## config.mk

```make
export PLATFORM = ihp-sg13g2
export DESIGN_NAME = imem_fetch_ctrl
export DESIGN_NICKNAME = d
export VERILOG_FILES = /design/src/rtl/imem_fetch_ctrl.sv
export SDC_FILE = /design/constraint.sdc
export NUM_CORES = 1
export LEC_CHECK = 0
export BUFFER_PORTS_ARGS = -buffer_cell sg13g2_buf_4
export CAP_MARGIN = 20
export CORE_ASPECT_RATIO = 0.8
export CORE_MARGIN = 20
export CORE_UTILIZATION = 40
export CTS_CLUSTER_SIZE = 5
export DETAILED_ROUTE_END_ITERATION = 12
export PLACE_DENSITY = 0.6
export SLEW_MARGIN = 20
export SYNTH_ARGS = -nofsm -noshare
export SYNTH_HDL_FRONTEND = slang
export SYNTH_SLANG_ARGS = --single-unit
```

## constraint.sdc

```tcl
create_clock -name clk -period 1.6 [get_ports clk]
set_input_delay 0.32 -clock clk [delete_from_list [all_inputs] [get_ports clk]]
set_output_delay 0.32 -clock clk [all_outputs]
set_load 0.03 [all_outputs]
```

## src/rtl/imem_fetch_ctrl.sv

```systemverilog
// Instruction fetch sequencer: owns the PC, keeps a small instruction FIFO fed from a
// 1-cycle synchronous InstructionMem, and handles redirect/flush/halt. Optional perf counters: IMEM_FETCH_PERF_EN.
module imem_fetch_ctrl #(
    parameter int              XLEN       = 32,
    parameter logic [XLEN-1:0] RESET_PC   = '0,
    parameter int              FIFO_DEPTH = 2
) (
    input  logic            clk,
    input  logic            rst,
    output logic [XLEN-1:0] imem_addr,
    output logic            imem_rd_en,
    input  logic [XLEN-1:0] imem_rdata,
    input  logic            redirect_valid,
    input  logic [XLEN-1:0] redirect_pc,
    input  logic            halt,
    output logic            inst_valid,
    input  logic            inst_ready,
    output logic [XLEN-1:0] inst_data,
    output logic [XLEN-1:0] inst_pc
`ifdef IMEM_FETCH_PERF_EN
    ,
    output logic [31:0]     perf_fetch_cnt,
    output logic [31:0]     perf_flush_cnt
`endif
);

    localparam int PW = $clog2(FIFO_DEPTH);
    localparam int CW = PW + 1;
    localparam logic [CW:0] DEPTH_V = (CW + 1)'(FIFO_DEPTH);

    typedef enum logic [1:0] {
        IDLE,
        FETCH,
        HALTED
    } state_t;

    state_t          state;
    logic [XLEN-1:0] pc;
    logic [XLEN-1:0] fifo_data [FIFO_DEPTH];
    logic [XLEN-1:0] fifo_pc   [FIFO_DEPTH];
    logic [PW-1:0]   rd_ptr;
    logic [PW-1:0]   wr_ptr;
    logic [CW-1:0]   count;
    logic            inflight;
    logic [XLEN-1:0] inflight_pc;

    logic            pop;
    logic            push;
    logic [CW:0]     occ;
    logic            room;

    // Occupancy after this cycle's pop, counting the response still in flight.
    assign pop  = inst_valid & inst_ready;
    assign push = inflight & ~redirect_valid;
    assign occ  = {1'b0, count} + (CW + 1)'(inflight) - (CW + 1)'(pop);
    assign room = occ < DEPTH_V;

    assign imem_rd_en = (state == FETCH) & ~halt & ~redirect_valid & room;
    assign imem_addr  = pc;

    assign inst_valid = (count != '0);
    assign inst_data  = inst_valid ? fifo_data[rd_ptr] : '0;
    assign inst_pc    = inst_valid ? fifo_pc[rd_ptr]   : '0;

    // NOTE: FIFO storage has no reset; the head outputs are gated by inst_valid instead.
    always_ff @(posedge clk) begin
        if (push) begin
            fifo_data[wr_ptr] <= imem_rdata;
            fifo_pc[wr_ptr]   <= inflight_pc;
        end
    end

    // NOTE: all state uses non-blocking assignments so every register sees pre-edge values.
    always_ff @(posedge clk or posedge rst) begin
        if (rst) begin
            state       <= IDLE;
            pc          <= RESET_PC;
            rd_ptr      <= '0;
            wr_ptr      <= '0;
            count       <= '0;
            inflight    <= 1'b0;
            inflight_pc <= '0;
        end else begin
            case (state)
                IDLE:    state <= FETCH;
                FETCH:   if (halt)  state <= HALTED;
                HALTED:  if (!halt) state <= FETCH;
                default: state <= IDLE;
            endcase

            inflight <= imem_rd_en;
            if (imem_rd_en) inflight_pc <= pc;

            if (redirect_valid) begin
                pc     <= redirect_pc & ~XLEN'(3);
                rd_ptr <= '0;
                wr_ptr <= '0;
                count  <= '0;
            end else begin
                if (imem_rd_en) pc <= pc + XLEN'(4);
                if (push)       wr_ptr <= wr_ptr + PW'(1);
                if (pop)        rd_ptr <= rd_ptr + PW'(1);
                count <= count + CW'(push) - CW'(pop);
            end
        end
    end

`ifdef IMEM_FETCH_PERF_EN
    // A redirect discards whatever the FIFO holds beyond this cycle's pop, plus the landing response.
    always_ff @(posedge clk or posedge rst) begin
        if (rst) begin
            perf_fetch_cnt <= '0;
            perf_flush_cnt <= '0;
        end else begin
            if (imem_rd_en) perf_fetch_cnt <= perf_fetch_cnt + 32'd1;
            if (redirect_valid)
                perf_flush_cnt <= perf_flush_cnt + 32'(count) - 32'(pop) + 32'(inflight);
        end
    end
`endif

endmodule
```

## ihp-sg13g2_excerpts/config.mk

```make
# From ihp-sg13g2/config.mk (excerpt)
# The design's config.mk overrides what is set with ?=.
export DONT_USE_CELLS += \
sg13g2_lgcp_1 \
sg13g2_sighold \
sg13g2_slgcp_1 \
sg13g2_dfrbp_2
export IO_PLACER_V ?= Metal2
export IO_PLACER_H ?= Metal3
export CORE_MARGIN ?= 17.5
export PLACE_DENSITY ?= 0.65
export MIN_ROUTING_LAYER    ?= Metal2
export MAX_ROUTING_LAYER    ?= Metal5
```

## ihp-sg13g2_excerpts/tech.lef

```lef
# From ihp-sg13g2/lef/sg13g2_tech.lef (excerpt)
LAYER Metal1
  TYPE ROUTING ;
  DIRECTION HORIZONTAL ;
  PITCH 0.42 ;
  WIDTH 0.16 ;
END Metal1
LAYER Metal2
  TYPE ROUTING ;
  DIRECTION VERTICAL ;
  PITCH 0.48 ;
  WIDTH 0.20 ;
END Metal2
LAYER Metal3
  TYPE ROUTING ;
  DIRECTION HORIZONTAL ;
  PITCH 0.42 ;
  WIDTH 0.20 ;
END Metal3
LAYER Metal4
  TYPE ROUTING ;
  DIRECTION VERTICAL ;
  PITCH 0.48 ;
  WIDTH 0.20 ;
END Metal4
LAYER Metal5
  TYPE ROUTING ;
  DIRECTION HORIZONTAL ;
  PITCH 0.42 ;
  WIDTH 0.20 ;
END Metal5
# From ihp-sg13g2/lef/sg13g2_stdcell.lef (excerpt)
SITE CoreSite
  CLASS CORE ;
  SIZE 0.48 BY 3.78 ;
END CoreSite
```

## ihp-sg13g2_excerpts/setRC.tcl

```tcl
# From ihp-sg13g2/setRC.tcl (excerpt)
# kohm/um and pF/um, for estimates until the routed wires are extracted.
set_layer_rc -layer Metal2 -resistance 2.53519E-03 -capacitance 1.69121E-04
set_layer_rc -layer Metal3 -resistance 1.54329E-03 -capacitance 1.82832E-04
set_layer_rc -layer Metal4 -resistance 6.31424E-04 -capacitance 1.66454E-04
set_layer_rc -layer Metal5 -resistance 6.84051E-04 -capacitance 8.57431E-05
set_wire_rc -signal -resistance 2.07259E-03 -capacitance 1.73072E-04
set_wire_rc -clock -resistance 2.48603E-03 -capacitance 1.44812E-04
```

## ihp-sg13g2_excerpts/cells.lib

```liberty
/* Excerpt of the cell library that the flow read, with its values unchanged. It holds, for a
   selection of cell families, the type with the most instances after synthesis (run 1). Some cells
   of the worst setup path after synthesis (run 1) are included. Some of that path's arcs have their
   delay table, with only the index points near the path's slews and loads. Of an arc's conditions,
   only those that set its delay on the path are kept. Everything else is left out. */
/* ihp-sg13g2/lib/sg13g2_stdcell_typ_1p20V_25C.lib */
library (sg13g2_stdcell_typ_1p20V_25C) {
  delay_model : table_lookup;
  capacitive_load_unit (1,pf);
  leakage_power_unit : "1pW";
  time_unit : "1ns";
  voltage_unit : "1V";
  nom_temperature : 25;
  nom_voltage : 1.2;
  operating_conditions (sg13g2_stdcell_typ_1p20V_25C) {
    process : 1;
    temperature : 25;
    voltage : 1.2;
  }
  lu_table_template (TIMING_DELAY_7x7ds1) {
    variable_1 : input_net_transition;
    variable_2 : total_output_net_capacitance;
  }
  cell (sg13g2_a21oi_1) {
    area : 9.072;
    cell_leakage_power : 114.477;
    pin (Y) {
      direction : "output";
      function : "!((A1*A2)+B1)";
      max_capacitance : 0.3;
    }
    pin (A1) {
      direction : "input";
      capacitance : 0.00301392;
    }
    pin (A2) {
      direction : "input";
      capacitance : 0.00304949;
    }
    pin (B1) {
      direction : "input";
      capacitance : 0.00287829;
    }
  }
  cell (sg13g2_buf_1) {
    area : 7.2576;
    cell_leakage_power : 110.317;
    pin (X) {
      direction : "output";
      function : "A";
      max_capacitance : 0.3;
    }
    pin (A) {
      direction : "input";
      capacitance : 0.00226339;
    }
  }
  cell (sg13g2_buf_16) {
    area : 45.36;
    pin (X) {
      direction : "output";
      function : "A";
      max_capacitance : 4.8;
      timing () {
        related_pin : "A";
        timing_sense : positive_unate;
        timing_type : combinational;
        cell_fall (TIMING_DELAY_7x7ds1) {
          index_1 ("0.0186, 0.0966, 0.174");
          index_2 ("0.001, 0.3744, 0.624");
          values ( \
            "0.0631229, 0.12956, 0.165312", \
            "0.100157, 0.167888, 0.203552", \
            "0.124746, 0.194519, 0.230303" \
          );
        }
      }
    }
    pin (A) {
      direction : "input";
      capacitance : 0.0170499;
    }
  }
  cell (sg13g2_dfrbpq_1) {
    area : 48.9888;
    cell_leakage_power : 510.516;
    pin (Q) {
      direction : "output";
      function : "IQ";
      max_capacitance : 0.3;
      timing () {
        related_pin : "CLK";
        timing_sense : non_unate;
        timing_type : rising_edge;
        cell_rise (TIMING_DELAY_7x7ds1) {
          index_1 ("0.0186, 0.0966");
          index_2 ("0.039, 0.0648");
          values ( \
            "0.264872, 0.336742", \
            "0.303134, 0.374646" \
          );
        }
      }
    }
    pin (CLK) {
      direction : "input";
      capacitance : 0.00276968;
    }
    pin (D) {
      direction : "input";
      capacitance : 0.00141962;
    }
    pin (RESET_B) {
      direction : "input";
      capacitance : 0.00508666;
    }
    ff (IQ,IQN) {
      clear : "RESET_B'";
      clocked_on : "CLK";
      next_state : "D";
    }
  }
  cell (sg13g2_mux2_1) {
    area : 18.144;
    cell_leakage_power : 246.339;
    pin (X) {
      direction : "output";
      function : "(!S*A0)+(S*A1)";
      max_capacitance : 0.3;
    }
    pin (A0) {
      direction : "input";
      capacitance : 0.00278055;
    }
    pin (A1) {
      direction : "input";
      capacitance : 0.00288461;
    }
    pin (S) {
      direction : "input";
      capacitance : 0.00505031;
    }
  }
  cell (sg13g2_nand2_1) {
    area : 7.2576;
    cell_leakage_power : 81.2456;
    pin (Y) {
      direction : "output";
      function : "!(A*B)";
      max_capacitance : 0.3;
    }
    pin (A) {
      direction : "input";
      capacitance : 0.00288593;
    }
    pin (B) {
      direction : "input";
      capacitance : 0.00297812;
    }
  }
  cell (sg13g2_nand4_1) {
    area : 10.8864;
    pin (Y) {
      direction : "output";
      function : "!(A*B*C*D)";
      max_capacitance : 0.3;
      timing () {
        related_pin : "C";
        timing_sense : negative_unate;
        timing_type : combinational;
        cell_fall (TIMING_DELAY_7x7ds1) {
          index_1 ("0.174, 0.3294, 0.6408");
          index_2 ("0.001, 0.0234");
          values ( \
            "0.122763, 0.31317", \
            "0.149237, 0.359991", \
            "0.184844, 0.43981" \
          );
        }
      }
    }
    pin (A) {
      direction : "input";
      capacitance : 0.00287103;
    }
    pin (B) {
      direction : "input";
      capacitance : 0.00301034;
    }
    pin (C) {
      direction : "input";
      capacitance : 0.00302907;
    }
    pin (D) {
      direction : "input";
      capacitance : 0.00299934;
    }
  }
  cell (sg13g2_nor4_2) {
    area : 21.7728;
    pin (Y) {
      direction : "output";
      function : "!(A+B+C+D)";
      max_capacitance : 0.6;
      timing () {
        related_pin : "C";
        timing_sense : negative_unate;
        timing_type : combinational;
        cell_rise (TIMING_DELAY_7x7ds1) {
          index_1 ("0.0966, 0.174, 0.3294");
          index_2 ("0.001, 0.0468");
          values ( \
            "0.115165, 0.392629", \
            "0.13108, 0.416917", \
            "0.153907, 0.466131" \
          );
        }
      }
    }
    pin (A) {
      direction : "input";
      capacitance : 0.00575888;
    }
    pin (B) {
      direction : "input";
      capacitance : 0.00571716;
    }
    pin (C) {
      direction : "input";
      capacitance : 0.00567206;
    }
    pin (D) {
      direction : "input";
      capacitance : 0.00553397;
    }
  }
  cell (sg13g2_xnor2_1) {
    area : 14.5152;
    pin (Y) {
      direction : "output";
      function : "!(A^B)";
      max_capacitance : 0.3;
      timing () {
        related_pin : "B";
        timing_sense : positive_unate;
        timing_type : combinational;
        when : "A";
        cell_rise (TIMING_DELAY_7x7ds1) {
          index_1 ("0.0186, 0.0966");
          index_2 ("0.001, 0.0234, 0.039");
          values ( \
            "0.0680719, 0.134896, 0.177704", \
            "0.100331, 0.168662, 0.211868" \
          );
        }
      }
    }
    pin (A) {
      direction : "input";
      capacitance : 0.00562179;
    }
    pin (B) {
      direction : "input";
      capacitance : 0.00508831;
    }
  }
}
```

# Cells and area after synthesis (run 1), for the excerpt's cell types
[synth_cell_usage] lib_cell="dfrbpq_1" count=191 area_um2=9356.9
[synth_cell_usage] lib_cell="mux2_1" count=156 area_um2=2830.5
[synth_cell_usage] lib_cell="nand2_1" count=97 area_um2=704.0
[synth_cell_usage] lib_cell="a21oi_1" count=64 area_um2=580.6
[synth_cell_usage] lib_cell="buf_1" count=47 area_um2=341.1
[synth_cell_usage] lib_cell="xnor2_1" count=26 area_um2=377.4
[synth_cell_usage] lib_cell="nand4_1" count=9 area_um2=98.0
[synth_cell_usage] lib_cell="nor4_2" count=2 area_um2=43.5
[synth_cell_usage] lib_cell="buf_16" count=1 area_um2=45.4
[synth_cell_usage] lib_cell="types not in the excerpt (21)" count=183 area_um2=1769.0
[synth_cell_usage] lib_cell="all cells" count=776 area_um2=16146.3

# Worst setup path after synthesis (run 1), arc by arc
# OpenSTA, ideal clock, no wires.
[synth_launch] path_type="reg-to-reg" launch_clk_at_ns=0.0000
[synth_arcs] lib_cell="dfrbpq_1" arc="CLK -> Q" edges="rise -> rise" in_slew_ns=0.0000 output_load_pF=0.0446 cell_delay_ns=0.2714 t_out_ns=0.2714
[synth_arcs] lib_cell="nand4_1" arc="C -> Y" edges="rise -> fall" in_slew_ns=0.1882 output_load_pF=0.0173 cell_delay_ns=0.2651 t_out_ns=0.5365
[synth_arcs] lib_cell="nor4_2" arc="C -> Y" edges="fall -> rise" in_slew_ns=0.2342 output_load_pF=0.0031 cell_delay_ns=0.1536 t_out_ns=0.6902
[synth_arcs] lib_cell="nand4_1" arc="D -> Y" edges="rise -> fall" in_slew_ns=0.1128 output_load_pF=0.0036 cell_delay_ns=0.1332 t_out_ns=0.8234
[synth_arcs] lib_cell="buf_4" arc="A -> X" edges="fall -> fall" in_slew_ns=0.0953 output_load_pF=0.0317 cell_delay_ns=0.1208 t_out_ns=0.9442
[synth_arcs] lib_cell="buf_16" arc="A -> X" edges="fall -> fall" in_slew_ns=0.0408 output_load_pF=0.0456 cell_delay_ns=0.0816 t_out_ns=1.0259
[synth_arcs] lib_cell="nor3_2" arc="A -> Y" edges="fall -> rise" in_slew_ns=0.0252 output_load_pF=0.0051 cell_delay_ns=0.0903 t_out_ns=1.1162
[synth_arcs] lib_cell="xnor2_1" arc="B -> Y" edges="rise -> rise" in_slew_ns=0.0891 output_load_pF=0.0035 cell_delay_ns=0.1049 t_out_ns=1.2211
[synth_arcs] lib_cell="o21ai_1" arc="A2 -> Y" edges="rise -> fall" in_slew_ns=0.0753 output_load_pF=0.0014 cell_delay_ns=0.0582 t_out_ns=1.2793
[synth_path_end] t_arrival_ns=1.2793 required_ns=1.4736 slack_ns=0.1943

==> results of run 1 <==
==> metal layers <==
metal	vias to the layer above	share of wire (%)	GRT usage (%)
Metal4	0	0.27	0
Metal3	15	50	12.2
Metal1	3413	-	-
Metal2	2568	50	14.7
Metal5	-	0	0
==> cell families (layout without fill, tap and decap cells) <==
kind of cell    count (synthesis)  after routing
flops                         191            191
compound gates                 94             94
buf+inv                        78            336
simple gates                  220            220
xor+xnor                       34             34
other cells                     2            128
mux                           157            157
==> worst max path at each step <==
stage                                   start                           to  slack [ns]  depth (start not counted)
finish                     inflight$_DFF_PP0_                   imem_rd_en        0.08                          6
global route               inflight$_DFF_PP0_                   imem_rd_en       -0.02                          6
detailed placement                 inst_ready   inflight_pc[2]$_DFFE_PP0P_        0.09                          7
floorplan           imem_addr[12]$_DFFE_PP0P_    imem_addr[27]$_DFFE_PP0P_        0.19                          8
global placement                   inst_ready  inflight_pc[12]$_DFFE_PP0P_        0.10                          8
CTS                        rd_ptr$_DFFE_PP0P_                 inst_data[6]       0.003                          6
==> layout make-up <==
class	instances	area, um^2	area share [%]
Inverter	16	88.9	0.412
Timing Repair Buffer	270	3520	16.3
Tie cell	128	929	4.30
Multi-Input combinational cell	505	6170	28.6
Clock buffer	49	1500	6.97
Sequential cell	191	9360	43.4
Clock inverter	1	5.44	0.0252
==> power by group through the flow <==
stage / clock network [mW] / registers, mW / logic [mW]
2_1_floorplan: 0 / 9.44 / 1.76
3_3_place_gp: 0 / 9.64 / 2.41
3_5_place_dp: 0 / 9.66 / 2.43
4_1_cts: 4.49 / 9.61 / 2.49
5_1_grt: 4.69 / 9.74 / 2.80
6_report: 4.41 / 9.55 / 2.55
==> stage by stage <==
stage               setup slack, ns  cell area [um^2]  TNS (ns)  utilization (%)
global route                -0.0249             21600   -0.0599             55.4
CTS                         0.00333             21300         0             54.6
finish                       0.0842             21600         0             55.4
global placement              0.102             19700         0             50.5
floorplan                     0.194             17100         0                -
detailed placement           0.0872             19700         0             50.5
==> synthesized netlist by cell type (all sizes together) <==
master	number	share of area [%]
and4	3	0.27
or2	1	0.056
tiehi	1	0.045
xor2	8	0.72
nor2	20	0.90
nand2	97	4.4
a21oi	64	3.6
nor2b	2	0.11
nand3b	1	0.079
nand4	9	0.61
and2	3	0.17
nor3	12	0.90
dfrbpq	191	58
nand2b	62	3.5
tielo	1	0.045
and3	1	0.079
nor4	3	0.34
nand3	6	0.34
o21ai	30	1.7
buf	62	3.7
xnor2	26	2.3
mux2	157	18
inv	16	0.54
==> flip-flops by register name (all words and copies together) (netlist names) <==
name	count
count	2
fifo_data	64
fifo_pc	60
imem_addr	30
inflight	1
inflight_pc	30
rd_ptr	1
state	2
wr_ptr	1
==> what timing repair did <==
item	in CTS	in global routing
pin swaps	2	5
gates resized for setup	17	41
endpoints found under the setup margin	53	51
setup buffers	5	7
==> impl_results.md, run 1 <==
- Status: finished with violations
- Violated checks: max-fanout violations
- Initial antenna violation count: 0
- Max-fanout violation count: 1
- Root Buffer: buf_8
- # Taps: 0
- Num rows: between 40 and 50
- ANT nets after route: 0
- Post-synthesis cell area: 0.0161 mm^2
- Register area share after synthesis: 58.0%
- CORE AREA: 0.0390 mm^2
- NumNets Final: 1230
- Pwr Total: 16.5 mW
- Initial DRC count: approximately 140
- Pin count of the biggest net entering global routing: 17
- Die height: approximately 220 um
- Total CTS buffers: 49
- Worst path buffer plus inverter count: 2
- Critical-path top delay cell: dfrbpq_2
- Sequential share of power: 57.9%
- Delay-heaviest family, CP: simple AND/OR/NAND/NOR gates
- Worst Hold Launch: halt
- Fmax: 660 MHz
- R2R cell count: 8
- Largest stage delay, worst path: 0.18 ns
- Clock transition at path regs: around 0.03 ns
- Cell count after synthesis: 776
- Commonest non-fill, non-tap cell in the layout: dfrbpq_1
- GRT Util Overall: under 10%
- Fillers: between 2k and 2.5k
- Synthesis-stage register bit count: 191
- Wirelength per Cell: ~25 um
- Metal4 wire len: 78 um
- Int Pwr: about 13 mW
- Compound-Gate Fraction of Synth Area: 5.28%
- Final Cycle Share: 94.7%
- Simple-gate portion of the synthesized area: 11.7%
- TritonRoute pass-1 iters: 4
- Warnings, synthesis: 1
- Hold depth: 2
- Number of max-cap violations: 0
- Switching Share: a little under a fifth
- Pleak: 1250 nW
- Main combinational cell family by area after synthesis: multiplexers
- Register-to-register path setup slack: between 0.1 and 0.15 ns
- Final hold slack: 0.113 ns
- Crit Path Category: reg -> out
- Final hold vios: 0
- Vias in the first global route: 6596
- H-tree depth: 5
- Synthesis-to-layout area growth: 33.7%
- Initial Utilization: 41.4%
- CTS tree: built
- Gpl congestion: around 0.53
- Buffers on Ports: 160
- NetSw: 3.10 mW
- Relative slew margins: 86.3%
- Hold buffers post-CTS: 0
- Most frequent cells in the layout: dfrbpq_1 (188), buf_4 (162), mux2_1 (156), tiehi (124), nand2_1 (97)
- Xor/xnor share of the synthesized area: 3.06%
- Tmin final: about 1.5 ns
- Final setup vio count: 0
- Residual DRC: 0
- CP endpoint kind: output pin
- Die ar.: 0.0581 mm^2
- Final HPWL DP: 22.9 mm
- Boundary Pins: 167
- Final Max Slew Viols: 0
- Fraction of layout cells with a size suffix above 1: between 20% and 30%
- CP Max Fanout: 7
- Finished Layout Cells: ~1.2k
- Longest Clk Path Bufs: 3
- Placed cell count: 1098
- Startpoint Class: flop
- Metal3 WL: 14.5 mm
- Chip Width: roughly 260 um
- Comb pwr share: 15.4%
- Clock power share: 26.7%
- Clock Latency Late Sink: 0.37 ns
- RSZ-0062 raised after global routing: true
- Synth Area per Inst: 20.8 um^2
- Diodes inserted: 0
- Global route overflow: 0
- Crit-path cells: nor2b_1 > o21ai_1 > and3_1 > nor2b_2 > buf_8 > buf_16
- Global-route wire length before repair: 44.7 mm
- Vias per cell: 5.17
- Reg-to-reg critical path endpoint: imem_addr[25]$_DFFE_PP0P_
- Worst Hold Path EP: state[1]$_DFFE_PP0P_
- Multiplexer share of the synthesized area: roughly 18%
- Hold Path Class: in -> reg
- Critical Path AT: 1.20 ns
- DR vias: 5996
- Clk_skew: 0.00531 ns
- Wl on Metal2: approximately 15 mm
- Pwr dens: 765 mW/mm^2
- Req. time, crit path: 1.28 ns
- RR Startpoint: imem_addr[8]$_DFFE_PP0P_
- Distinct cells, synth: 30
- Clock sinks: 191
- Slew @ Worst Pin: 0.343 ns
- Final wirelength: 29.1 mm
- Maximum vdd drop: 7.18 mV
No activity file was read; power rests on OpenSTA's default activity.
==> run 2: changes to the inputs <==
Settings changed: ABC_AREA set to 1, CELL_PAD_IN_SITES_DETAIL_PLACEMENT set to 1, CELL_PAD_IN_SITES_GLOBAL_PLACEMENT set to 2, CORE_UTILIZATION 40 to 33, PLACE_DENSITY 0.6 to 0.74.
==> run 2 against run 1 <==
Compared with the run above:
- highest routed layer unchanged
- sequential share of layout area is 1.7 points lower
- the run ends with max-fanout violations, negative setup slack unresolved
- area after synthesis is 0.19% lower
- largest power group unchanged
- hold slack better by 0.016 ns
==> impl_results.md, run 2 <==
- Wirelength per Cell: 24.7 um (-1.6%)
- Finished Layout Cells: 1507 (+30%)
- ANT nets after route: 0 (unchanged)
- Critical-path top delay cell: dfrbpq_2
- # Taps: 0 (unchanged)
- Die height: 238 um (+8.2%)
- Final hold slack: 0.129 ns (+0.0162 ns)
- DR vias: 7791 (+30%)
- Top cells by count, synth: o21ai_1 (234), nand2_1 (203), dfrbpq_1 (191)
- Gpl congestion: 0.514 (-3.5%)
- Initial DRC count: 251 (+85%)
- Critical Path AT: 2.39 ns (+1.19 ns)
- Commonest non-fill, non-tap cell in the layout: o21ai_1
- Total CTS buffers: 49 (unchanged)
- Largest Register: fifo_data
- Final HPWL DP: 29.4 mm (+28%)
- Clock sinks: 191 (unchanged)
- Slew @ Worst Pin: 0.248 ns (-0.0948 ns)
- Clock Latency Late Sink: 0.37 ns (about the same)
- Worst Hold Path EP: state[1]$_DFFE_PP0P_
- Warnings, synthesis: 1 (unchanged)
- Register-to-register path setup slack: -0.54 ns (-0.65 ns)
- TritonRoute pass-1 iters: 4 (unchanged)
- CP endpoint kind: flop
- Final setup vio count: 14 (+14)
- Metal3 WL: 17.3 mm (+20%)
- Pwr dens: 867 mW/mm^2 (+13%)
- Number of max-cap violations: 0 (unchanged)
- Global route overflow: 0 (unchanged)
- Req. time, crit path: 1.85 ns (+0.57 ns)
- Synthesis-stage register bit count: 191 (unchanged)
- Num rows: 51 (+11%)
- Fmax: 467 MHz (-29%)
- Reg-to-reg critical path endpoint: imem_addr[29]$_DFFE_PP0P_
- Vias per cell: 5.17 (about the same)
- Diodes inserted: 0 (unchanged)
- Violated checks: max-fanout violations, negative setup slack
- Final Max Slew Viols: 0 (unchanged)
- Most frequent cell after synthesis: o21ai_1
- Most frequent cells in the layout: o21ai_1 (234), nand2_1 (198), dfrbpq_1 (184), buf_4 (168), inv_1 (160)
- Top flop regs: fifo_data: 64 flops, fifo_pc: 60 flops
- Synth area leader: dfrbpq_1
- Relative slew margins: 90.1% (+3.8 points)
- Vias in the first global route: 8771 (+33%)
- CTS tree: built
- Post-synthesis cell area: 0.0161 mm^2 (-0.19%)
- Residual DRC: 0 (unchanged)
- Register area share after synthesis: 58.1% (+0.11 points)
- Hold Path Class: in -> reg
- GRT Util Overall: 7.24% (+0.55 points)
- Area contributors post-synth: dfrbpq_1 (58%), o21ai_1 (13%), nand2_1 (9.1%)
- R2R cell count: 19 (+11)
- Placed cell count: 1421 (+29%)
- Crit Path Category: reg -> reg
- Largest stage delay, worst path: 0.19 ns (about the same)
- Pleak: 1590 nW (+27%)
- Hold depth: 3 (+1)
- Root Buffer: buf_8
- Chip Width: 287 um (+8.5%)
- Synthesis-to-layout area growth: 39.4%
- Max-fanout violation count: 1 (unchanged)
- Crit-path cells: nand2_2 > nor3_2 > nand4_1 > nor3_2 > nand4_1 > buf_2 > nor3_2 > nand4_1 > buf_2 > nor3_2 > nand3_1 > nor3_2 > nand3_1 > buf_1 > inv_2 > nand2b_2 > nand2_2 > nand3b_1 > nand2_1
- CORE AREA: 0.0476 mm^2 (+22%)
- Worst Hold Launch: halt
- Post-synth top area share: 58.1% (+0.11 points)
- Longest Clk Path Bufs: 3 (unchanged)
- Final worst setup slack: -0.540 ns (-0.624 ns)
- CP Max Fanout: 2 (-5)
- Global-route wire length before repair: 58.3 mm (+30%)
- Die ar.: 0.0682 mm^2 (+17%)
- Status: finished with violations
- Tmin final: 2.14 ns (+0.624 ns)
- Clock transition at path regs: 0.03 ns (about the same)
- Distinct cells, synth: 26 (-13%)
- RSZ-0062 raised after global routing: true
- Synth Area per Inst: 15.4 um^2 (-26%)
- Buffers on Ports: 160 (unchanged)
- Startpoint Class: flop
- Metal4 wire len: 71 um (-9.0%)
- Final hold vios: 0 (unchanged)
- Initial antenna violation count: 0 (unchanged)
- Fraction of layout cells with a size suffix above 1: 20.8% (-3.5 points)
- NumNets Final: 1574 (+28%)
- Initial Utilization: 33.9% (-7.5 points)
- Fillers: 3284 (+57%)
- H-tree depth: 5 (unchanged)
- Ys flop type: dfrbpq_1
- Clk_skew: 0.00509 ns (-0.000214 ns)
- Cell count after synthesis: 1045 (+35%)
- Wl on Metal2: 19.8 mm (+36%)
- Max reg flops: 64 (unchanged)
- Most frequent cell on the critical path: nor3_2
- Boundary Pins: 167 (unchanged)
- RR Startpoint: imem_addr[3]$_DFFE_PP0P_
- Final wirelength: 37.2 mm (+28%)
- Pin count of the biggest net entering global routing: 17 (unchanged)
- Final Cycle Share: 134% (+39 points)
- Maximum vdd drop: 21.5 mV (+200%)
[run 2: worst max-delay path, delay by kind of cell (launching register included)]
kind / cells / cell delay [ns]
buf+inv: 4 / 0.40
flops: 1 / 0.19
simple gates: 15 / 1.46
[run 2: worst max-delay path by stage]
stage                                        start                         to  slack [ns]  depth (start not counted)
after floorplan           imem_addr[3]$_DFFE_PP0P_  imem_addr[31]$_DFFE_PP0P_       -0.63                         15
after global placement    imem_addr[3]$_DFFE_PP0P_  imem_addr[31]$_DFFE_PP0P_       -0.50                         17
after detailed placement  imem_addr[3]$_DFFE_PP0P_  imem_addr[31]$_DFFE_PP0P_       -0.55                         16
after CTS                 imem_addr[3]$_DFFE_PP0P_  imem_addr[29]$_DFFE_PP0P_       -0.50                         19
after global routing      imem_addr[2]$_DFFE_PP0P_  imem_addr[29]$_DFFE_PP0P_       -0.75                         19
final                     imem_addr[3]$_DFFE_PP0P_  imem_addr[29]$_DFFE_PP0P_       -0.54                         19
[run 2: kinds of logic after synthesis]
group | after synthesis | synth area share (%)
xor gates and xnor gates | 8 | 0.721
and+or+nand+nor | 278 | 13.5
DFF | 191 | 58.1
other | 2 | 0.0901
AOI/OAI and AO/OA | 326 | 18.6
buffers and inverters | 240 | 8.97
[run 2: final cells by class]
| type | count | area (um^2) | share of cell area, % |
|---|---|---|---|
| Inverter | 171 | 953 | 4.24 |
| Clock inverter | 1 | 5.44 | 0.0242 |
| Tie cell | 128 | 929 | 4.14 |
| Clock buffer | 52 | 1530 | 6.79 |
| Multi-Input combinational cell | 612 | 5430 | 24.2 |
| Timing Repair Buffer | 352 | 4250 | 18.9 |
| Sequential cell | 191 | 9370 | 41.7 |
[run 2: through the flow]
step | setup WS [ns] | cell area (um^2) | setup TNS [ns] | power (mW) | utilization (%)
floorplan | -0.625 | 17000 | -4.61 | 12.1 | -
global placement | -0.504 | 20100 | -4.13 | 14.4 | 42.3
detailed placement | -0.551 | 20100 | -4.24 | 14.5 | 42.3
CTS | -0.498 | 22100 | -5.91 | 19.3 | 46.5
global route | -0.752 | 22500 | -8.05 | 20.6 | 47.2
finish | -0.540 | 22500 | -4.87 | 19.5 | 47.2
[run 2: repair_timing]
item	in CTS	in global routing
hold buffers	0	0
gates resized for setup	42	61
setup buffers	41	16
setup endpoints to repair	72	69
pin swaps	3	14
cloned	0	0
[run 2: power by group]
part | internal [mW] | switching (mW) | total [mW]
Sequential | 8.86 | 0.608 | 9.46
Clock | 2.99 | 1.51 | 4.50
Combinational | 2.40 | 3.12 | 5.52
[run 2: routing by layer]
metal / global-route usage [%] / share of wire [%]
Metal5: 0 / 0
Metal4: 0 / 0.19
Metal3: 12.6 / 47
Metal2: 16.7 / 53
==> run 3: changes to the inputs <==
Settings changed: CELL_PAD_IN_SITES_DETAIL_PLACEMENT 1 to unset, CELL_PAD_IN_SITES_GLOBAL_PLACEMENT 2 to unset, CORE_UTILIZATION 33 to 40, PLACE_DENSITY 0.74 to 0.6.
==> run 3 against run 2 <==
Compared with the run above:
- setup slack improved by 0.092 ns
- register-to-register slack better by 0.09 ns
- largest power group unchanged
- highest routed layer unchanged
- critical path depth is 3 lower
- the flow still finishes with violations (max-fanout violations, negative setup slack)
- hold slack worse by 0.0096 ns
- die area shrank 15%
- flip-flop and latch count unchanged
- cell count is 1.0% lower
==> impl_results.md, run 3 (same netlist as run 2, synthesis figures left out) <==
- Crit-path cells: nand2_2 > nor3_2 > nand4_1 > nor3_2 > nand4_1 > nor3_2 > nand4_1 > nor3_2 > nand3_1 > nor3_2 > nand3_1 > buf_4 > nor3_2 > nand2_2 > nand2_2 > nand3_1
- Pleak: 1200 nW (-25%)
- Max reg flops: 64 (unchanged)
- Die ar.: 0.0580 mm^2 (-15%)
- Initial Utilization: 41.3% (+7.5 points)
- Largest Register: fifo_data
- Number of max-cap violations: 0 (unchanged)
- DR vias: 7612 (-2.3%)
- Fillers: 2191 (-33%)
- Top flop regs: fifo_data: 64 flops, fifo_pc: 60 flops
- CORE AREA: 0.0390 mm^2 (-18%)
- Diodes inserted: 0 (unchanged)
- Fin util: 56.8% (+9.5 points)
- Switching Share: 26.7% (-0.18 points)
- Comb pwr share: 27.6% (-0.7 points)
- Buffers on Ports: 160 (unchanged)
- Global route overflow: 0 (unchanged)
- Area of the multi-input gates: 0.00537 mm^2 (-1.1%)
- Sequential share of power: 49.3% (+0.7 points)
- Critical Path AT: 2.29 ns (-0.10 ns)
- Commonest non-fill, non-tap cell in the layout: o21ai_1
- Pin count of the biggest net entering global routing: 17 (unchanged)
- Largest stage delay, worst path: 0.18 ns (about the same)
- NumNets Final: 1560 (-0.89%)
- CP Max Fanout: 3 (+1)
- Int Pwr: 14.1 mW (-1.1%)
- Setup TNS Final: -3.41 ns (+1.46 ns)
- CP endpoint kind: flop
- GRT Util Overall: 7.62% (+0.39 points)
- Clock Latency Late Sink: 0.37 ns (about the same)
- Boundary Pins: 167 (unchanged)
- Residual DRC: 0 (unchanged)
- Final worst setup slack: -0.448 ns (+0.0925 ns)
- Violated checks: max-fanout violations, negative setup slack
- Hold buffers post-CTS: 0 (unchanged)
- Fraction of layout cells with a size suffix above 1: 20.2% (-0.60 points)
- NetSw: 5.13 mW (-2.0%)
- Chip Width: 264 um (-7.9%)
- Hold Path Class: in -> reg
- Pwr dens: 869 mW/mm^2 (+0.18%)
- Root Buffer: buf_8
- Clk_skew: 0.00877 ns (+0.00368 ns)
- Initial antenna violation count: 0 (unchanged)
- Longest Clk Path Bufs: 3 (unchanged)
- Synthesis-to-layout area growth: 37.3%
- Maximum vdd drop: 22.3 mV (+3.9%)
- Req. time, crit path: 1.84 ns (about the same)
- Clock power share: 23.2% (about the same)
- Final hold vios: 0 (unchanged)
- Max-fanout violation count: 1 (unchanged)
- TritonRoute pass-1 iters: 4 (unchanged)
- Total CTS buffers: 49 (unchanged)
- Final setup vio count: 10 (-4)
- Clock transition at path regs: 0.03 ns (about the same)
- RSZ-0062 raised after global routing: true
- Gpl congestion: 0.541 (+5.3%)
- # Taps: 0 (unchanged)
- Startpoint Class: flop
- Crit Path Category: reg -> reg
- Critical-path top delay cell: dfrbpq_2
- Initial DRC count: 172 (-31%)
- Final wirelength: 33.6 mm (-9.7%)
- Vias per cell: 5.10 (-1.3%)
- Global-route wire length before repair: 51.9 mm (-11%)
- Pre-CTS WS: -0.444 ns (+0.106 ns)
- Num rows: 46 (-9.8%)
- ANT nets after route: 0 (unchanged)
- Slew @ Worst Pin: 0.244 ns (-0.00368 ns)
- Tmin final: 2.05 ns (-0.0925 ns)
- Relative slew margins: 90.3% (+0.15 points)
- CTS tree: built
- Die height: 220 um (-7.6%)
- Final Max Slew Viols: 0 (unchanged)
- Wirelength per Cell: 22.5 um (-8.7%)
- Clock sinks: 191 (unchanged)
- Most frequent cell on the critical path: nor3_2
- Status: finished with violations
- Final Cycle Share: 128% (-5.8 points)
- Most frequent cells in the layout: o21ai_1 (234), nand2_1 (198), dfrbpq_1 (185), buf_4 (171), inv_1 (163)
- Register area: 0.00937 mm^2 (about the same)
- Final HPWL DP: 26.8 mm (-8.8%)
- Fmax: 488 MHz (+4.5%)
- H-tree depth: 5 (unchanged)
- Vias in the first global route: 8209 (-6.4%)
-- run 3: changes by cell type in the layout (fill, tap and decap cells not counted), moves of 5 or more --
cell     change
a21oi_1     +10
a21oi_2     -10
buf_1       -19
buf_2       +10
buf_8        -6
inv_2        -5
-- run 3: worst paths after layout --
check,cells past startpoint,slack (ns),end,start
max,16,-0.45,imem_addr[31]$_DFFE_PP0P_,imem_addr[3]$_DFFE_PP0P_
min,3,0.12,state[1]$_DFFE_PP0P_,halt
max reg2reg,16,-0.45,imem_addr[31]$_DFFE_PP0P_,imem_addr[3]$_DFFE_PP0P_
min reg2reg,2,0.28,fifo_pc[1][25]$_DFFE_PP_,fifo_pc[1][25]$_DFFE_PP_
max in group asynchronous,4,0.95,inflight_pc[9]$_DFFE_PP0P_,rst
min in group asynchronous,2,0.20,imem_addr[29]$_DFFE_PP0P_,rst
-- run 3: what timing repair did --
item	4_1_cts	5_1_grt
setup endpoints to repair	71	61
setup buffers	18	12
pin swaps	2	4
resized for setup	15	43
-- run 3: cell type report --
cell class,instances,area share (%)
Timing Repair Buffer,338,18.0
Multi-Input combinational cell,612,24.3
Clock inverter,1,0.0246
Inverter,171,4.31
Clock buffer,51,6.86
Tie cell,128,4.20
Sequential cell,191,42.3
-- run 3: stage by stage --
| stage | instance area (um^2) | hold slack [ns] | instances | total power, mW |
|---|---|---|---|---|
| floorplan | 17000 | 0.268 | 1171 | 12.1 |
| global placement | 20200 | 0.278 | 1425 | 14.5 |
| detailed placement | 20200 | 0.281 | 1426 | 14.6 |
| CTS | 21900 | 0.0913 | 1494 | 19.1 |
| global route | 22100 | 0.0944 | 1492 | 20.2 |
| finish | 22100 | 0.119 | 1492 | 19.2 |
-- run 3: power groups by stage --
| stage | sequential [mW] | combinational [mW] | clock (mW) |
|---|---|---|---|
| finish | 9.47 | 5.30 | 4.46 |
| global route | 9.60 | 5.88 | 4.73 |
| CTS | 9.48 | 5.15 | 4.52 |
| detailed placement | 9.53 | 5.04 | 0 |
| global placement | 9.49 | 4.99 | 0 |
| floorplan | 9.48 | 2.67 | 0 |
-- run 3: routing by layer --
layer	GRT usage [%]	vias up	wire [um]
Metal3	14.4	59	16900
Metal5	0	-	0
Metal4	0.0373	0	324
Metal2	16.1	3278	16400
Metal1	-	4275	-
-- run 3: critical path, delay by kind of cell (launching register included) --
family,cells,cell delay [ns]
DFF,1,0.18
and+or+nand+nor,15,1.63
buffers and inverters,1,0.11
